--- src/rtl/pipe_pkg.sv ---
// Shared definitions for the 5-stage pipeline hazard logic: forward-select
// encodings, hazard FSM states and the default register-address width.
package pipe_pkg;

  localparam int unsigned DEFAULT_ADDR_W = 5;

  localparam logic [1:0] FWD_RF    = 2'b00;
  localparam logic [1:0] FWD_EXMEM = 2'b10;
  localparam logic [1:0] FWD_MEMWB = 2'b01;

  typedef enum logic [1:0] {
    RUN   = 2'd0,
    STALL = 2'd1,
    WAIT  = 2'd2
  } hz_state_t;

endpackage

--- src/rtl/fwd_select.sv ---
// Per-operand forward select: the newest producer (EX/MEM) wins over MEM/WB;
// register 0 never forwards.
module fwd_select
  import pipe_pkg::*;
#(
  parameter int unsigned ADDR_W = DEFAULT_ADDR_W,
  parameter bit          FWD_EN = 1'b1
) (
  input  logic [ADDR_W-1:0] srcTag,
  input  logic [ADDR_W-1:0] exmemRd,
  input  logic              exmemRegwrite,
  input  logic [ADDR_W-1:0] memwbRd,
  input  logic              memwbRegwrite,
  output logic [1:0]        sel
);

  logic exmemHit;
  logic memwbHit;

  always_comb begin
    exmemHit = exmemRegwrite && (exmemRd != '0) && (exmemRd == srcTag);
    memwbHit = memwbRegwrite && (memwbRd != '0) && (memwbRd == srcTag);
    sel      = FWD_RF;
    if (FWD_EN) begin
      if (exmemHit)      sel = FWD_EXMEM;
      else if (memwbHit) sel = FWD_MEMWB;
    end
  end

endmodule

--- src/rtl/hazard_forward_ctrl.sv ---
// Hazard controller beside the ID/EX register: operand forwarding, RAW stall
// countdown and data-memory wait freeze for the 5-stage MIPS pipeline.
module hazard_forward_ctrl
  import pipe_pkg::*;
#(
  parameter int unsigned ADDR_W    = DEFAULT_ADDR_W,
  parameter bit          FWD_EN    = 1'b1,
  parameter bit          RF_BYPASS = 1'b1,
  parameter int unsigned CNT_W     = 16
) (
  input  logic              clk,
  input  logic              rst_n,
  input  logic [ADDR_W-1:0] ifid_rs,
  input  logic [ADDR_W-1:0] ifid_rt,
  input  logic              ifid_uses_rt,
  input  logic [ADDR_W-1:0] idex_rs,
  input  logic [ADDR_W-1:0] idex_rt,
  input  logic [ADDR_W-1:0] idex_rd,
  input  logic              idex_regwrite,
  input  logic              idex_memread,
  input  logic [ADDR_W-1:0] exmem_rd,
  input  logic [ADDR_W-1:0] memwb_rd,
  input  logic              exmem_regwrite,
  input  logic              memwb_regwrite,
  input  logic              dmem_busy,
  output logic [1:0]        fwd_a,
  output logic [1:0]        fwd_b,
  output logic              pc_we,
  output logic              ifid_we,
  output logic              idex_bubble,
  output logic              pipe_freeze,
  output logic [CNT_W-1:0]  stall_count
);

  function automatic logic tagMatch(input logic rw, input logic [ADDR_W-1:0] rd,
                                    input logic [ADDR_W-1:0] src);
    return rw && (rd != '0) && (rd == src);
  endfunction

  logic [1:0] selA;
  logic [1:0] selB;

  fwd_select #(.ADDR_W(ADDR_W), .FWD_EN(FWD_EN)) uFwdA (
    .srcTag        (idex_rs),
    .exmemRd       (exmem_rd),
    .exmemRegwrite (exmem_regwrite),
    .memwbRd       (memwb_rd),
    .memwbRegwrite (memwb_regwrite),
    .sel           (selA)
  );

  fwd_select #(.ADDR_W(ADDR_W), .FWD_EN(FWD_EN)) uFwdB (
    .srcTag        (idex_rt),
    .exmemRd       (exmem_rd),
    .exmemRegwrite (exmem_regwrite),
    .memwbRd       (memwb_rd),
    .memwbRegwrite (memwb_regwrite),
    .sel           (selB)
  );

  logic       exHit;
  logic       memHit;
  logic       wbHit;
  logic [1:0] needN;

  // Bubble requirement for the instruction currently in ID.
  always_comb begin
    exHit  = tagMatch(idex_regwrite, idex_rd, ifid_rs) ||
             (ifid_uses_rt && tagMatch(idex_regwrite, idex_rd, ifid_rt));
    memHit = tagMatch(exmem_regwrite, exmem_rd, ifid_rs) ||
             (ifid_uses_rt && tagMatch(exmem_regwrite, exmem_rd, ifid_rt));
    wbHit  = tagMatch(memwb_regwrite, memwb_rd, ifid_rs) ||
             (ifid_uses_rt && tagMatch(memwb_regwrite, memwb_rd, ifid_rt));
    needN  = 2'd0;
    if (FWD_EN) begin
      if (idex_memread && exHit) needN = 2'd1;
    end else begin
      if (exHit)       needN = RF_BYPASS ? 2'd2 : 2'd3;
      else if (memHit) needN = RF_BYPASS ? 2'd1 : 2'd2;
      else if (wbHit)  needN = RF_BYPASS ? 2'd0 : 2'd1;
    end
  end

  hz_state_t  state, nextState, savedState, nextSaved, effState;
  logic [1:0] cnt, nextCnt;
  logic       doStall;
  logic       doFreeze;

  // A WAIT cycle with the memory ready behaves exactly as the saved state.
  always_comb begin
    effState  = (state == WAIT && !dmem_busy) ? savedState : state;
    nextState = state;
    nextSaved = savedState;
    nextCnt   = cnt;
    doStall   = 1'b0;
    doFreeze  = 1'b0;
    case (effState)
      RUN: begin
        nextState = RUN;
        if (dmem_busy) begin
          doFreeze  = 1'b1;
          nextState = WAIT;
          nextSaved = RUN;
        end else if (needN != 2'd0) begin
          doStall = 1'b1;
          if (needN > 2'd1) begin
            nextCnt   = needN - 2'd1;
            nextState = STALL;
          end
        end
      end
      STALL: begin
        nextState = STALL;
        if (dmem_busy) begin
          doFreeze  = 1'b1;
          nextState = WAIT;
          nextSaved = STALL;
        end else begin
          doStall = 1'b1;
          nextCnt = cnt - 2'd1;
          if (cnt <= 2'd1) nextState = RUN;
        end
      end
      WAIT: begin
        doFreeze  = 1'b1;
        nextState = WAIT;
      end
      default: nextState = RUN;
    endcase
  end

  // Outputs are forced to their idle values while reset is asserted.
  always_comb begin
    pipe_freeze = rst_n && doFreeze;
    idex_bubble = rst_n && doStall && !doFreeze;
    pc_we       = !(pipe_freeze || idex_bubble);
    ifid_we     = !(pipe_freeze || idex_bubble);
    fwd_a       = rst_n ? selA : FWD_RF;
    fwd_b       = rst_n ? selB : FWD_RF;
  end

  always_ff @(posedge clk or negedge rst_n) begin
    if (!rst_n) begin
      state       <= RUN;
      savedState  <= RUN;
      cnt         <= '0;
      stall_count <= '0;
    end else begin
      state      <= nextState;
      savedState <= nextSaved;
      cnt        <= nextCnt;
      if (idex_bubble && (stall_count != '1)) stall_count <= stall_count + 1'b1;
    end
  end

endmodule

--- config.mk ---
export PLATFORM = asap7
export DESIGN_NAME = hazard_forward_ctrl
export DESIGN_NICKNAME = d
export VERILOG_FILES = /design/src/rtl/pipe_pkg.sv /design/src/rtl/fwd_select.sv /design/src/rtl/hazard_forward_ctrl.sv
export SDC_FILE = /design/constraint.sdc
export NUM_CORES = 1
export LEC_CHECK = 0
export ABC_AREA = 1
export BUFFER_PORTS_ARGS = -buffer_cell BUFx3_ASAP7_75t_R
export CORE_MARGIN = 1
export CORE_UTILIZATION = 50
export CORNER = TC
export DETAILED_ROUTE_END_ITERATION = 8
export PLACE_DENSITY = 0.8
export SLEW_MARGIN = 20
export SYNTH_ARGS = -nofsm -noshare
export SYNTH_HDL_FRONTEND = slang
export SYNTH_SLANG_ARGS = --single-unit
export TNS_END_PERCENT = 10
--- constraint.sdc ---
# times in ps, capacitances in fF
create_clock -name clk -period 260 [get_ports clk]
set_input_delay 0 -clock clk [delete_from_list [all_inputs] [get_ports clk]]
set_output_delay 0 -clock clk [all_outputs]
set_load 2 [all_outputs]
==> run_results.csv, run 1 <==
group,metric,value,unit
status,status,"finished with violations",
status,violations,"negative setup slack",
yosys,syn_area,35.25,µm²
yosys,yosys_warnings,1,
detailed_routing,drt_iter0_drc,19,
finish,area.growth.synth_to_final,31.97,%
grt,grt_pass1_vias,2440,
yosys,syn_area_per_cell,0.1475,µm²
worst_setup_path,critPathSlowestCell,"DFFASRHQNx1",
grt,grt_max_degree,20,
yosys,yosys.area_share.simple,0.3457,
worst_setup_path,worstSetupStartpointType,"register",
sta,setup_tns,-81.90,ps
yosys,synth_cell_type_count,35,
die,die_y,10.40,µm
pwr,power,0.0003424,W
pwr,leakage,41.60,nW
pwr,p_per_area,7360,nW/µm²
die,std_cell_rows,30,
pwr,switching_power,0.0001320,W
sta,slew_viol_final,0,
placement,dpl.hpwl,542,µm
sta,setup_violations,13,
worst_setup_path,arrival,278,ps
job,cap_viol_max_count,0,
yosys,yosysSeqAreaShare,0.2258,
placement,place_area,44.98,µm²
detailed_routing,route.detailed.drc,0,
sta,period_needed,277.7,ps
yosys,synth_compound_area_frac,0.1175,
clock_tree,cts.sinks,21,
die,die_x,10.40,µm
clock_tree,cts_tree,"built",
pwr,seqPwrFrac,0.270,
sta,skew,4.127,ps
finish,drive_gt1_frac,0.5512,
detailed_routing,vias,2363,
detailed_routing,wl_per_cell,1.487,µm
clock_tree,cts_max_path_buffers,2,
clock_tree,cts_buffers,3,
yosys,synth_xor_area_frac,0.2192,
hold_path,holdCritPathClass,"input pin to register",
placement,gp_congestion,0.5212,
yosys,synth_comb_area_leader,"simple AND/OR/NAND/NOR gates",
grt,grt.total_usage,0.07353,
sta,max_freq,3602,MHz
clock_tree,insertion_delay,49,ps
finish,fin_nets,405,
worst_setup_path,max_stage_delay,73,ps
worst_setup_path,critPathMaxFanout,3,
grt,grt_pass1_wl,1049,µm
worst_setup_path,criticalPathCategory,"register to output port",
yosys,synth_area_leaders,"DFFASRHQNx1 23%, XOR2x2 15%, NOR3x2 9.1%, NOR2x1 6.7%, AOI21x1 6.0%",
worst_setup_path,cp.required,260,ps
pwr,combPwrFrac,0.556,
grt,grt.overflow.total,0,
worst_setup_path,path_cells,"INVx2, AND4x1, NOR2x1, AOI21x1, BUFx3, NOR2x1, BUFx3",
finish,final_core_utilization,0.6862,
die,coreArea,67.80,µm²
die,die-area,108.1,µm²
finish,num_antenna_cells,0,
detailed_routing,viasPerCell,5.613,
sta,maxSlewHeadroom,0.7375,
clock_tree,clkTransAtPathRegs,39,ps
detailed_routing,detail-route-antenna-nets,0,
yosys,synth_adder_area_share,0,
sta,tightest_slew,83.99,ps
sta,hold_slack,4.385,ps
die,start_util,0.5200,
sta,period_share,1.068,
sta,rsz0062_at_grt,"true",
finish,finalInstanceArea,46.52,µm²
finish,regArea,7.961,µm²
clock_tree,htree_levels,1,
pwr,internal_power,0.0002104,W
detailed_routing,drt_pass1_iterations,3,
worst_setup_path,worstSetupEndpointType,"output port",
placement,port_buffers,66,
clock_tree,cts_root_buf,"BUFx2",
yosys,ys_ff_latch,21,
pwr,p_clk_frac,0.174,
die,ioPinCount,67,
finish,multiInputGateArea,24.06,µm²
yosys,yosys.area.top_type,"DFFASRHQNx1",
sta,finalWorstSetupSlack,-17.65,ps
yosys,synth_top_area_share,0.2258,
finish,fill_cells,372,
pwr,swShare,0.3855,
yosys,synth_cells,239,
pwr,ir_worst_vdd,2.291,mV
detailed_routing,drt-total-wl,626,µm
sta,hold_viol,0,
==> per-stage QoR <==
stage	setup WS [ps]	cells
after floorplan	-33.58	259
after global placement	-1.894	404
after detailed placement	-5.986	404
after CTS	-17.53	419
after global routing	-28.86	421
final	-17.65	421
==> critical path: cells and delay by family, from the launching register on <==
family	cells	cell delay (ps)
flip-flops	1	73
AND/OR/NAND/NOR	3	67
AO/OA/AOI/OAI	1	24
buffers and inverters	3	63
==> timing repair <==
action	in CTS	in global routing
endpoints found under the hold margin	25	0
gates resized for setup	4	0
gates cloned	0	0
setup buffers	3	2
endpoints found under the setup margin	18	18
hold buffers	8	0
pin swaps	15	6
==> synthesized netlist by cell type, drive strengths merged <==
library cell / count
NOR2: 39
DFFASRHQN: 21
OR3: 4
OA21: 2
NAND3: 4
AO21: 3
AND2: 2
AOI21: 18
TIEHI: 1
OR5: 1
NOR3: 18
OA31: 1
INV: 35
XOR2: 34
NAND2: 14
AO22: 1
OA211: 1
XNOR2: 14
AOI211: 1
BUF: 7
AND4: 2
OAI21: 8
AND3: 6
OR4: 2
==> path summary, 6_finish.rpt <==
kind / from / endpoint / slack (ps) / cells past startpoint
worst max-delay path: state[1] / pc_we / -18 / 7
worst min-delay path: dmem_busy / savedState[0] / 4 / 4
worst max register to register: stall_count[1] / stall_count[0] / -8 / 8
worst min register to register: cnt[1] / state[0] / 59 / 1
max in group asynchronous: rst_n / savedState[0] / 174 / 7
min in group asynchronous: rst_n / cnt[1] / 15 / 6
==> area by class of cell <==
class                      instances  share of cell area
multi-input combinational        175              0.5171
timing repair buffer             105              0.2043
sequential                        21              0.1711
inverter                          35             0.04105
tap                               60             0.03761
tie                               21             0.01974
clock buffer                       4            0.009088
==> placed cells by master, fill, tap and decap left out <==
master,Yosys,routed
AND2x2,2,2
INVx2,8,9
BUFx3,0,89
AO22x1,1,1
AOI211x1,1,1
OR5x1,1,1
XOR2x1,1,1
NOR2x2,12,12
XNOR2x2,13,13
BUFx10,0,1
OA31x2,1,1
NOR3x2,11,11
AND4x1,2,2
AO21x1,3,3
XNOR2x1,1,1
TIEHIx1,1,21
BUFx2,1,11
OR3x1,4,4
INVx8,1,1
NOR3x1,7,7
NOR2x1,27,27
INVx11,1,1
AND3x1,6,6
NAND2x1,11,11
NAND3x1,3,3
OR4x1,2,2
AOI21x1,18,18
OA21x2,2,2
BUFx6f,3,7
XOR2x2,33,33
NAND2x2,3,3
NAND3x2,1,1
OAI21x1,8,8
DFFASRHQNx1,21,21
BUFx4f,0,1
OA211x2,1,1
INVx1,25,24
==> state kept, by name, summed over array words and instances, names as in the netlist <==
name,flops
stall_count,16
cnt,2
state,2
savedState,1
==> cells by family after synthesis <==
group	Yosys count
other	1
XOR/XNOR	48
buffers and inverters	42
AND/OR/NAND/NOR	92
AO/OA/AOI/OAI	35
flip-flops	21
==> metal layers <==
layer,routed length [µm],global-route usage
M7,0,0
M6,0,0
M5,36,0.02921
M4,67,0.03104
M3,310,0.1506
M2,212,0.1473
==> power groups by stage <==
stage | Clock (W) | Combinational, W | Sequential (W)
2_1_floorplan | 0 | 0.000119 | 0.0000989
3_3_place_gp | 0 | 0.000187 | 0.0000950
3_5_place_dp | 0 | 0.000189 | 0.0000953
4_1_cts | 0.0000600 | 0.000191 | 0.0000928
5_1_grt | 0.0000631 | 0.000198 | 0.0000934
6_report | 0.0000595 | 0.000190 | 0.0000926
Power figures use the tool's default switching activity.
==> run 2: changes to the inputs <==
--- a/config.mk
+++ b/config.mk
@@ -11,7 +11,7 @@
 export CORE_UTILIZATION = 50
 export CORNER = TC
 export DETAILED_ROUTE_END_ITERATION = 8
-export PLACE_DENSITY = 0.8
+export PLACE_DENSITY = 0.77
 export SLEW_MARGIN = 20
 export SYNTH_ARGS = -nofsm -noshare
 export SYNTH_HDL_FRONTEND = slang
==> constraint.sdc (replaced) <==
# times in ps, capacitances in fF
create_clock -name clk -period 330 [get_ports clk]
set_input_delay 0 -clock clk [delete_from_list [all_inputs] [get_ports clk]]
set_output_delay 0 -clock clk [all_outputs]
set_load 2 [all_outputs]
==> run 2 against run 1 <==
Net effect: utilization shrank 4.0 points; routed wire length decreased by 6.7%; worst setup slack gained 36 ps; largest power group unchanged; count of clock-buffer cells in the layout unchanged; largest cell class unchanged; the run now ends clean; sequential power is 17% lower; via count shrank 5.8%.
==> run_results.csv, run 2 (synthesized netlist as in run 1, its figures left out) <==
group,metric,value,unit
worst_setup_path,r2r_cells,8,
finish,fill_cells,377,
placement,port_buffers,66,
detailed_routing,vias,2226,
detailed_routing,wl_m4,61,µm
detailed_routing,wl_per_cell,1.486,µm
worst_setup_path,arrival,312,ps
worst_setup_path,worstSetupEndpointType,"output port",
die,coreArea,67.80,µm²
placement,place_ws,29.37,ps
die,die_x,10.40,µm
finish,num_antenna_cells,0,
grt,busiest_layer,"M2",
grt,grt_use_m4,0.02956,
placement,dpl.cell_count,382,
clock_tree,cts_max_path_buffers,2,
worst_setup_path,worstSetupStartpointType,"register",
worst_setup_path,criticalPathCategory,"register to output port",
sta,finalWorstSetupSlack,18.13,ps
detailed_routing,drt_iter0_drc,26,
die,start_util,0.5200,
placement,gp_congestion,0.5103,
die,die-area,108.1,µm²
sta,rsz0062_at_grt,"false",
pwr,p_per_area,5834,nW/µm²
clock_tree,cts.sinks,21,
clock_tree,cts_buffers,3,
finish,largest_reg_flops,16,
finish,area.growth.synth_to_final,24.19,%
worst_setup_path,critPathMaxFanout,17,
worst_setup_path,rr_endpoint,"stall_count[8]",
finish,instances_no_fill,393,
finish,regMostFlops,"stall_count",
finish,final_common_cell,"BUFx3",
sta,period_needed,311.9,ps
grt,use_m2,0.1475,
grt,grt_pass1_wl,1003,µm
sta,maxSlewHeadroom,0.7755,
die,std_cell_rows,30,
detailed_routing,m3_length,270,µm
worst_setup_path,setup.worst_path.end,"pc_we",
clock_tree,cts_tree,"built",
sta,setup_tns,0,ps
sta,hold_viol,0,
finish,top_regs,"stall_count: 16 flops, cnt: 2 flops, state: 2 flops",
sta,max_freq,3206,MHz
die,die_y,10.40,µm
pwr,ir_worst_vdd,1.792,mV
finish,final_cell_mix,"67 x BUFx3, 33 x XOR2x2, 27 x NOR2x1",
status,status,"finished clean",
detailed_routing,detail-route-antenna-nets,0,
sta,tightest_slew,71.85,ps
clock_tree,htree_levels,1,
clock_tree,insertion_delay,49,ps
worst_setup_path,reg2reg_slack,25,ps
clock_tree,clkTransAtPathRegs,39,ps
finish,drive_gt1_frac,0.5105,
job,cap_viol_max_count,0,
detailed_routing,route.detailed.drc,0,
detailed_routing,drt_pass1_iterations,3,
sta,period_share,0.9451,
worst_setup_path,reg2reg_from,"stall_count[0]",
detailed_routing,viasPerCell,5.664,
placement,dpl.hpwl,496.2,µm
finish,fin_nets,377,
grt,grt.total_usage,0.07025,
grt,grt_use_m3,0.1358,
sta,skew,4.887,ps
grt,grt.overflow.total,0,
die,ioPinCount,67,
worst_setup_path,cp.required,330,ps
hold_path,holdCritPathClass,"input pin to async pin",
grt,grt_max_degree,18,
clock_tree,cts_root_buf,"BUFx2",
sta,setup_violations,0,
worst_setup_path,cp-startpoint,"state[1]",
detailed_routing,wl_m2,210,µm
grt,grt_pass1_vias,2352,
detailed_routing,drt-total-wl,584,µm
sta,slew_viol_final,0,
pwr,leakage,35.80,nW
[run 2: what timing repair did]
action	CTS	global route
endpoints found under the setup margin	0	2
hold buffers	7	0
hold endpoints to repair	25	0
resized for setup	0	1
setup buffers	0	0
[run 2: cell type report]
class | count | area [µm²] | area share
inverter | 35 | 1.895 | 0.04329
clock buffer | 4 | 0.4228 | 0.009657
tap | 60 | 1.750 | 0.03996
tie | 21 | 0.9185 | 0.02098
sequential | 21 | 7.961 | 0.1818
multi-input combinational | 175 | 24.06 | 0.5495
timing repair buffer | 77 | 6.780 | 0.1548
[run 2: critical path: stages (launching register included)]
cell and delay [ps]:
DFFASRHQNx1 76, INVx1 24, AND4x1 44, NOR2x1 20
AOI21x1 15, BUFx4f 37, NOR2x1 21, BUFx3 24
[run 2: worst min-delay path by stage]
stage | startpoint | end | slack [ps] | cells after the start
3_3_place_gp | dmem_busy | state[1] | 25 | 2
6_report | rst_n | stall_count[0] | 1 | 5
3_5_place_dp | dmem_busy | state[1] | 25 | 2
5_1_grt | dmem_busy | savedState[0] | 4 | 4
2_1_floorplan | rst_n | cnt[0] | -21 | 0
4_1_cts | rst_n | stall_count[1] | 1 | 5
[run 2: metal layers]
layer | up-vias | part of all wire
M7 | - | 0
M6 | 0 | 0
M5 | 0 | 0.070
M4 | 37 | 0.10
M3 | 106 | 0.46
M2 | 1175 | 0.36
M1 | 908 | -
[run 2: power breakdown]
group          switching [W]  internal [W]
Clock              0.0000243     0.0000221
Sequential         0.0000109     0.0000659
Combinational      0.0000651     0.0000671
Total               0.000100      0.000155
[run 2: stage by stage]
| step | cell area, µm² | hold WS [ps] | total power (W) | utilization |
|---|---|---|---|---|
| 2_1_floorplan | 36.13 | -21.16 | 0.0001715 | - |
| 3_3_place_gp | 42.82 | 25.37 | 0.0002091 | 0.6316 |
| 3_5_place_dp | 42.82 | 25.48 | 0.0002107 | 0.6316 |
| 4_1_cts | 43.75 | 1.464 | 0.0002575 | 0.6454 |
| 5_1_grt | 43.78 | 3.842 | 0.0002653 | 0.6458 |
| 6_report | 43.78 | 1.454 | 0.0002554 | 0.6458 |
==> run 3: changes to the inputs <==
--- a/config.mk
+++ b/config.mk
@@ -8,10 +8,10 @@
 export ABC_AREA = 1
 export BUFFER_PORTS_ARGS = -buffer_cell BUFx3_ASAP7_75t_R
 export CORE_MARGIN = 1
-export CORE_UTILIZATION = 50
+export CORE_UTILIZATION = 40
 export CORNER = TC
 export DETAILED_ROUTE_END_ITERATION = 8
-export PLACE_DENSITY = 0.77
+export PLACE_DENSITY = 0.65
 export SLEW_MARGIN = 20
 export SYNTH_ARGS = -nofsm -noshare
 export SYNTH_HDL_FRONTEND = slang
==> constraint.sdc (replaced) <==
# times in ps, capacitances in fF
create_clock -name clk -period 330 [get_ports clk]
set_input_delay 0 -clock clk [delete_from_list [all_inputs] [get_ports clk]]
set_output_delay 0 -clock clk [all_outputs]
set_load 0.5 [all_outputs]
==> run 3 against run 2 <==
Net effect: maximum frequency grew 0.32%; first-iteration DRC count grew 130%; cell count grew 2.0%; via count grew 0.67%; count of clock-buffer cells in the layout is the same; critical path depth is the same; sequential power is essentially flat; register-to-register slack gained 7 ps; worst hold slack gained 2.8 ps; total power shrank 6.5%; largest cell class unchanged.
==> run_results.csv, run 3 (synthesized netlist as in run 1, its figures left out) <==
group,metric,value,unit
finish,top_regs,"stall_count: 16 flops, cnt: 2 flops, state: 2 flops",
worst_setup_path,cp-startpoint,"state[1]",
clock_tree,htree_levels,1,
worst_setup_path,critPathMaxFanout,17,
detailed_routing,detail-route-antenna-nets,0,
finish,multiInputGateArea,24.06,µm²
finish,regMostFlops,"stall_count",
finish,drive_gt1_frac,0.5105,
worst_setup_path,criticalPathCategory,"register to output port",
clock_tree,cts_max_path_buffers,2,
finish,final_common_cell,"BUFx3",
clock_tree,cts_root_buf,"BUFx2",
grt,grt_pass1_vias,2292,
finish,fin_nets,377,
sta,max_freq,3217,MHz
sta,maxSlewHeadroom,0.7762,
pwr,ir_worst_vdd,2.152,mV
placement,place_ws,31.34,ps
pwr,leakage,35.43,nW
grt,grt_pass1_wl,1010,µm
worst_setup_path,reg2reg_from,"stall_count[5]",
clock_tree,cts_buffers,3,
sta,period_share,0.9421,
sta,skew,5.798,ps
worst_setup_path,cp.required,330,ps
die,die_y,11.39,µm
worst_setup_path,arrival,311,ps
finish,area.growth.synth_to_final,24.28,%
pwr,p_per_area,5452,nW/µm²
grt,grt_max_degree,18,
detailed_routing,route.detailed.drc,0,
die,std_cell_rows,34,
finish,regArea,7.961,µm²
finish,final_cell_mix,"70 x BUFx3, 33 x XOR2x2, 27 x NOR2x1",
grt,grt.overflow.total,0,
sta,setup_violations,0,
job,cap_viol_max_count,0,
clock_tree,cts_tree,"built",
sta,tightest_slew,71.62,ps
finish,num_antenna_cells,0,
finish,fill_cells,480,
sta,slew_viol_final,0,
worst_setup_path,critPathSlowestCell,"DFFASRHQNx1",
worst_setup_path,max_stage_delay,74,ps
detailed_routing,drt_iter0_drc,59,
die,start_util,0.4111,
clock_tree,insertion_delay,49,ps
clock_tree,cts.repair.resized,0,
detailed_routing,drt_pass1_iterations,2,
status,status,"finished clean",
hold_path,holdCritPathClass,"input pin to register",
grt,grt.total_usage,0.06148,
worst_setup_path,worstSetupStartpointType,"register",
die,ioPinCount,67,
clock_tree,cts.sinks,21,
worst_setup_path,worstSetupEndpointType,"output port",
finish,final_core_utilization,0.5109,
worst_setup_path,path_cells,"INVx1, AND4x1, NOR2x1, AOI21x1, BUFx3, NOR2x1, BUFx3",
detailed_routing,vias,2241,
die,die-area,129.7,µm²
hold_path,min_from,"dmem_busy",
detailed_routing,wl_per_cell,1.486,µm
sta,setup_tns,0,ps
clock_tree,hold_buffers,6,
detailed_routing,drt-total-wl,596,µm
detailed_routing,viasPerCell,5.589,
sta,hold_viol,0,
clock_tree,postCtsSetupBuffers,0,
placement,port_buffers,66,
sta,finalWorstSetupSlack,19.11,ps
sta,rsz0062_at_grt,"false",
sta,period_needed,310.9,ps
clock_tree,clkTransAtPathRegs,35,ps
die,coreArea,85.76,µm²
die,die_x,11.39,µm
placement,gp_congestion,0.5120,
placement,dpl.hpwl,511.3,µm
sta,hold_slack,4.247,ps
finish,largest_reg_flops,16,
==> run 3: cell count changes in the layout (fill, tap and decap cells not counted) <==
cell,delta
BUFx3,+3
BUFx10,-1
BUFx4f,-1
BUFx6f,-1
==> run 3: power breakdown <==
group,internal (W),switching (W),leakage [nW]
Clock,0.0000124,0.0000240,0.273
Combinational,0.0000666,0.0000591,31.8
Sequential,0.0000659,0.0000108,3.34
Total,0.000145,0.0000939,35.4
==> run 3: routing by layer <==
metal | vias up | wire length [µm] | GRT usage
M2 | 1199 | 219 | 0.1312
M1 | 909 | - | -
M3 | 98 | 290 | 0.1210
M7 | - | 0 | 0
M4 | 35 | 60 | 0.03290
M5 | 0 | 25 | 0.01523
M6 | 0 | 0 | 0
==> run 3: cell type report <==
class / instances / area share
clock buffers: 4 / 0.006656
inverters: 35 / 0.04326
multi-input cells: 175 / 0.5491
flip-flops and latches: 21 / 0.1817
well taps: 68 / 0.04526
tie cells: 21 / 0.02097
repair buffers: 77 / 0.1531
==> run 3: metrics by stage <==
| stage | instances | area (µm²) | total power [W] |
|---|---|---|---|
| after floorplan | 259 | 36.13 | 0.0001655 |
| after global placement | 391 | 43.08 | 0.0002036 |
| after detailed placement | 391 | 43.08 | 0.0002046 |
| after CTS | 401 | 43.81 | 0.0002415 |
| after global routing | 401 | 43.81 | 0.0002490 |
| final | 401 | 43.81 | 0.0002389 |
==> run 3: worst max-delay path: cells and delay by family (launching register included) <==
kind | cells | cell delay (ps)
AND/OR/NAND/NOR | 3 | 87
buffers and inverters | 3 | 89
flip-flops | 1 | 74
AO/OA/AOI/OAI | 1 | 13
==> run 3: final timing paths <==
| path | endpoint | slack [ps] | cells past startpoint |
|---|---|---|---|
| max in group asynchronous | stall_count[9] | 260 | 6 |
| min | state[1] | 4 | 4 |
| min in group asynchronous | stall_count[12] | 9 | 5 |
| max | ifid_we | 19 | 7 |
| min reg2reg | state[0] | 60 | 1 |
| max reg2reg | stall_count[10] | 32 | 8 |
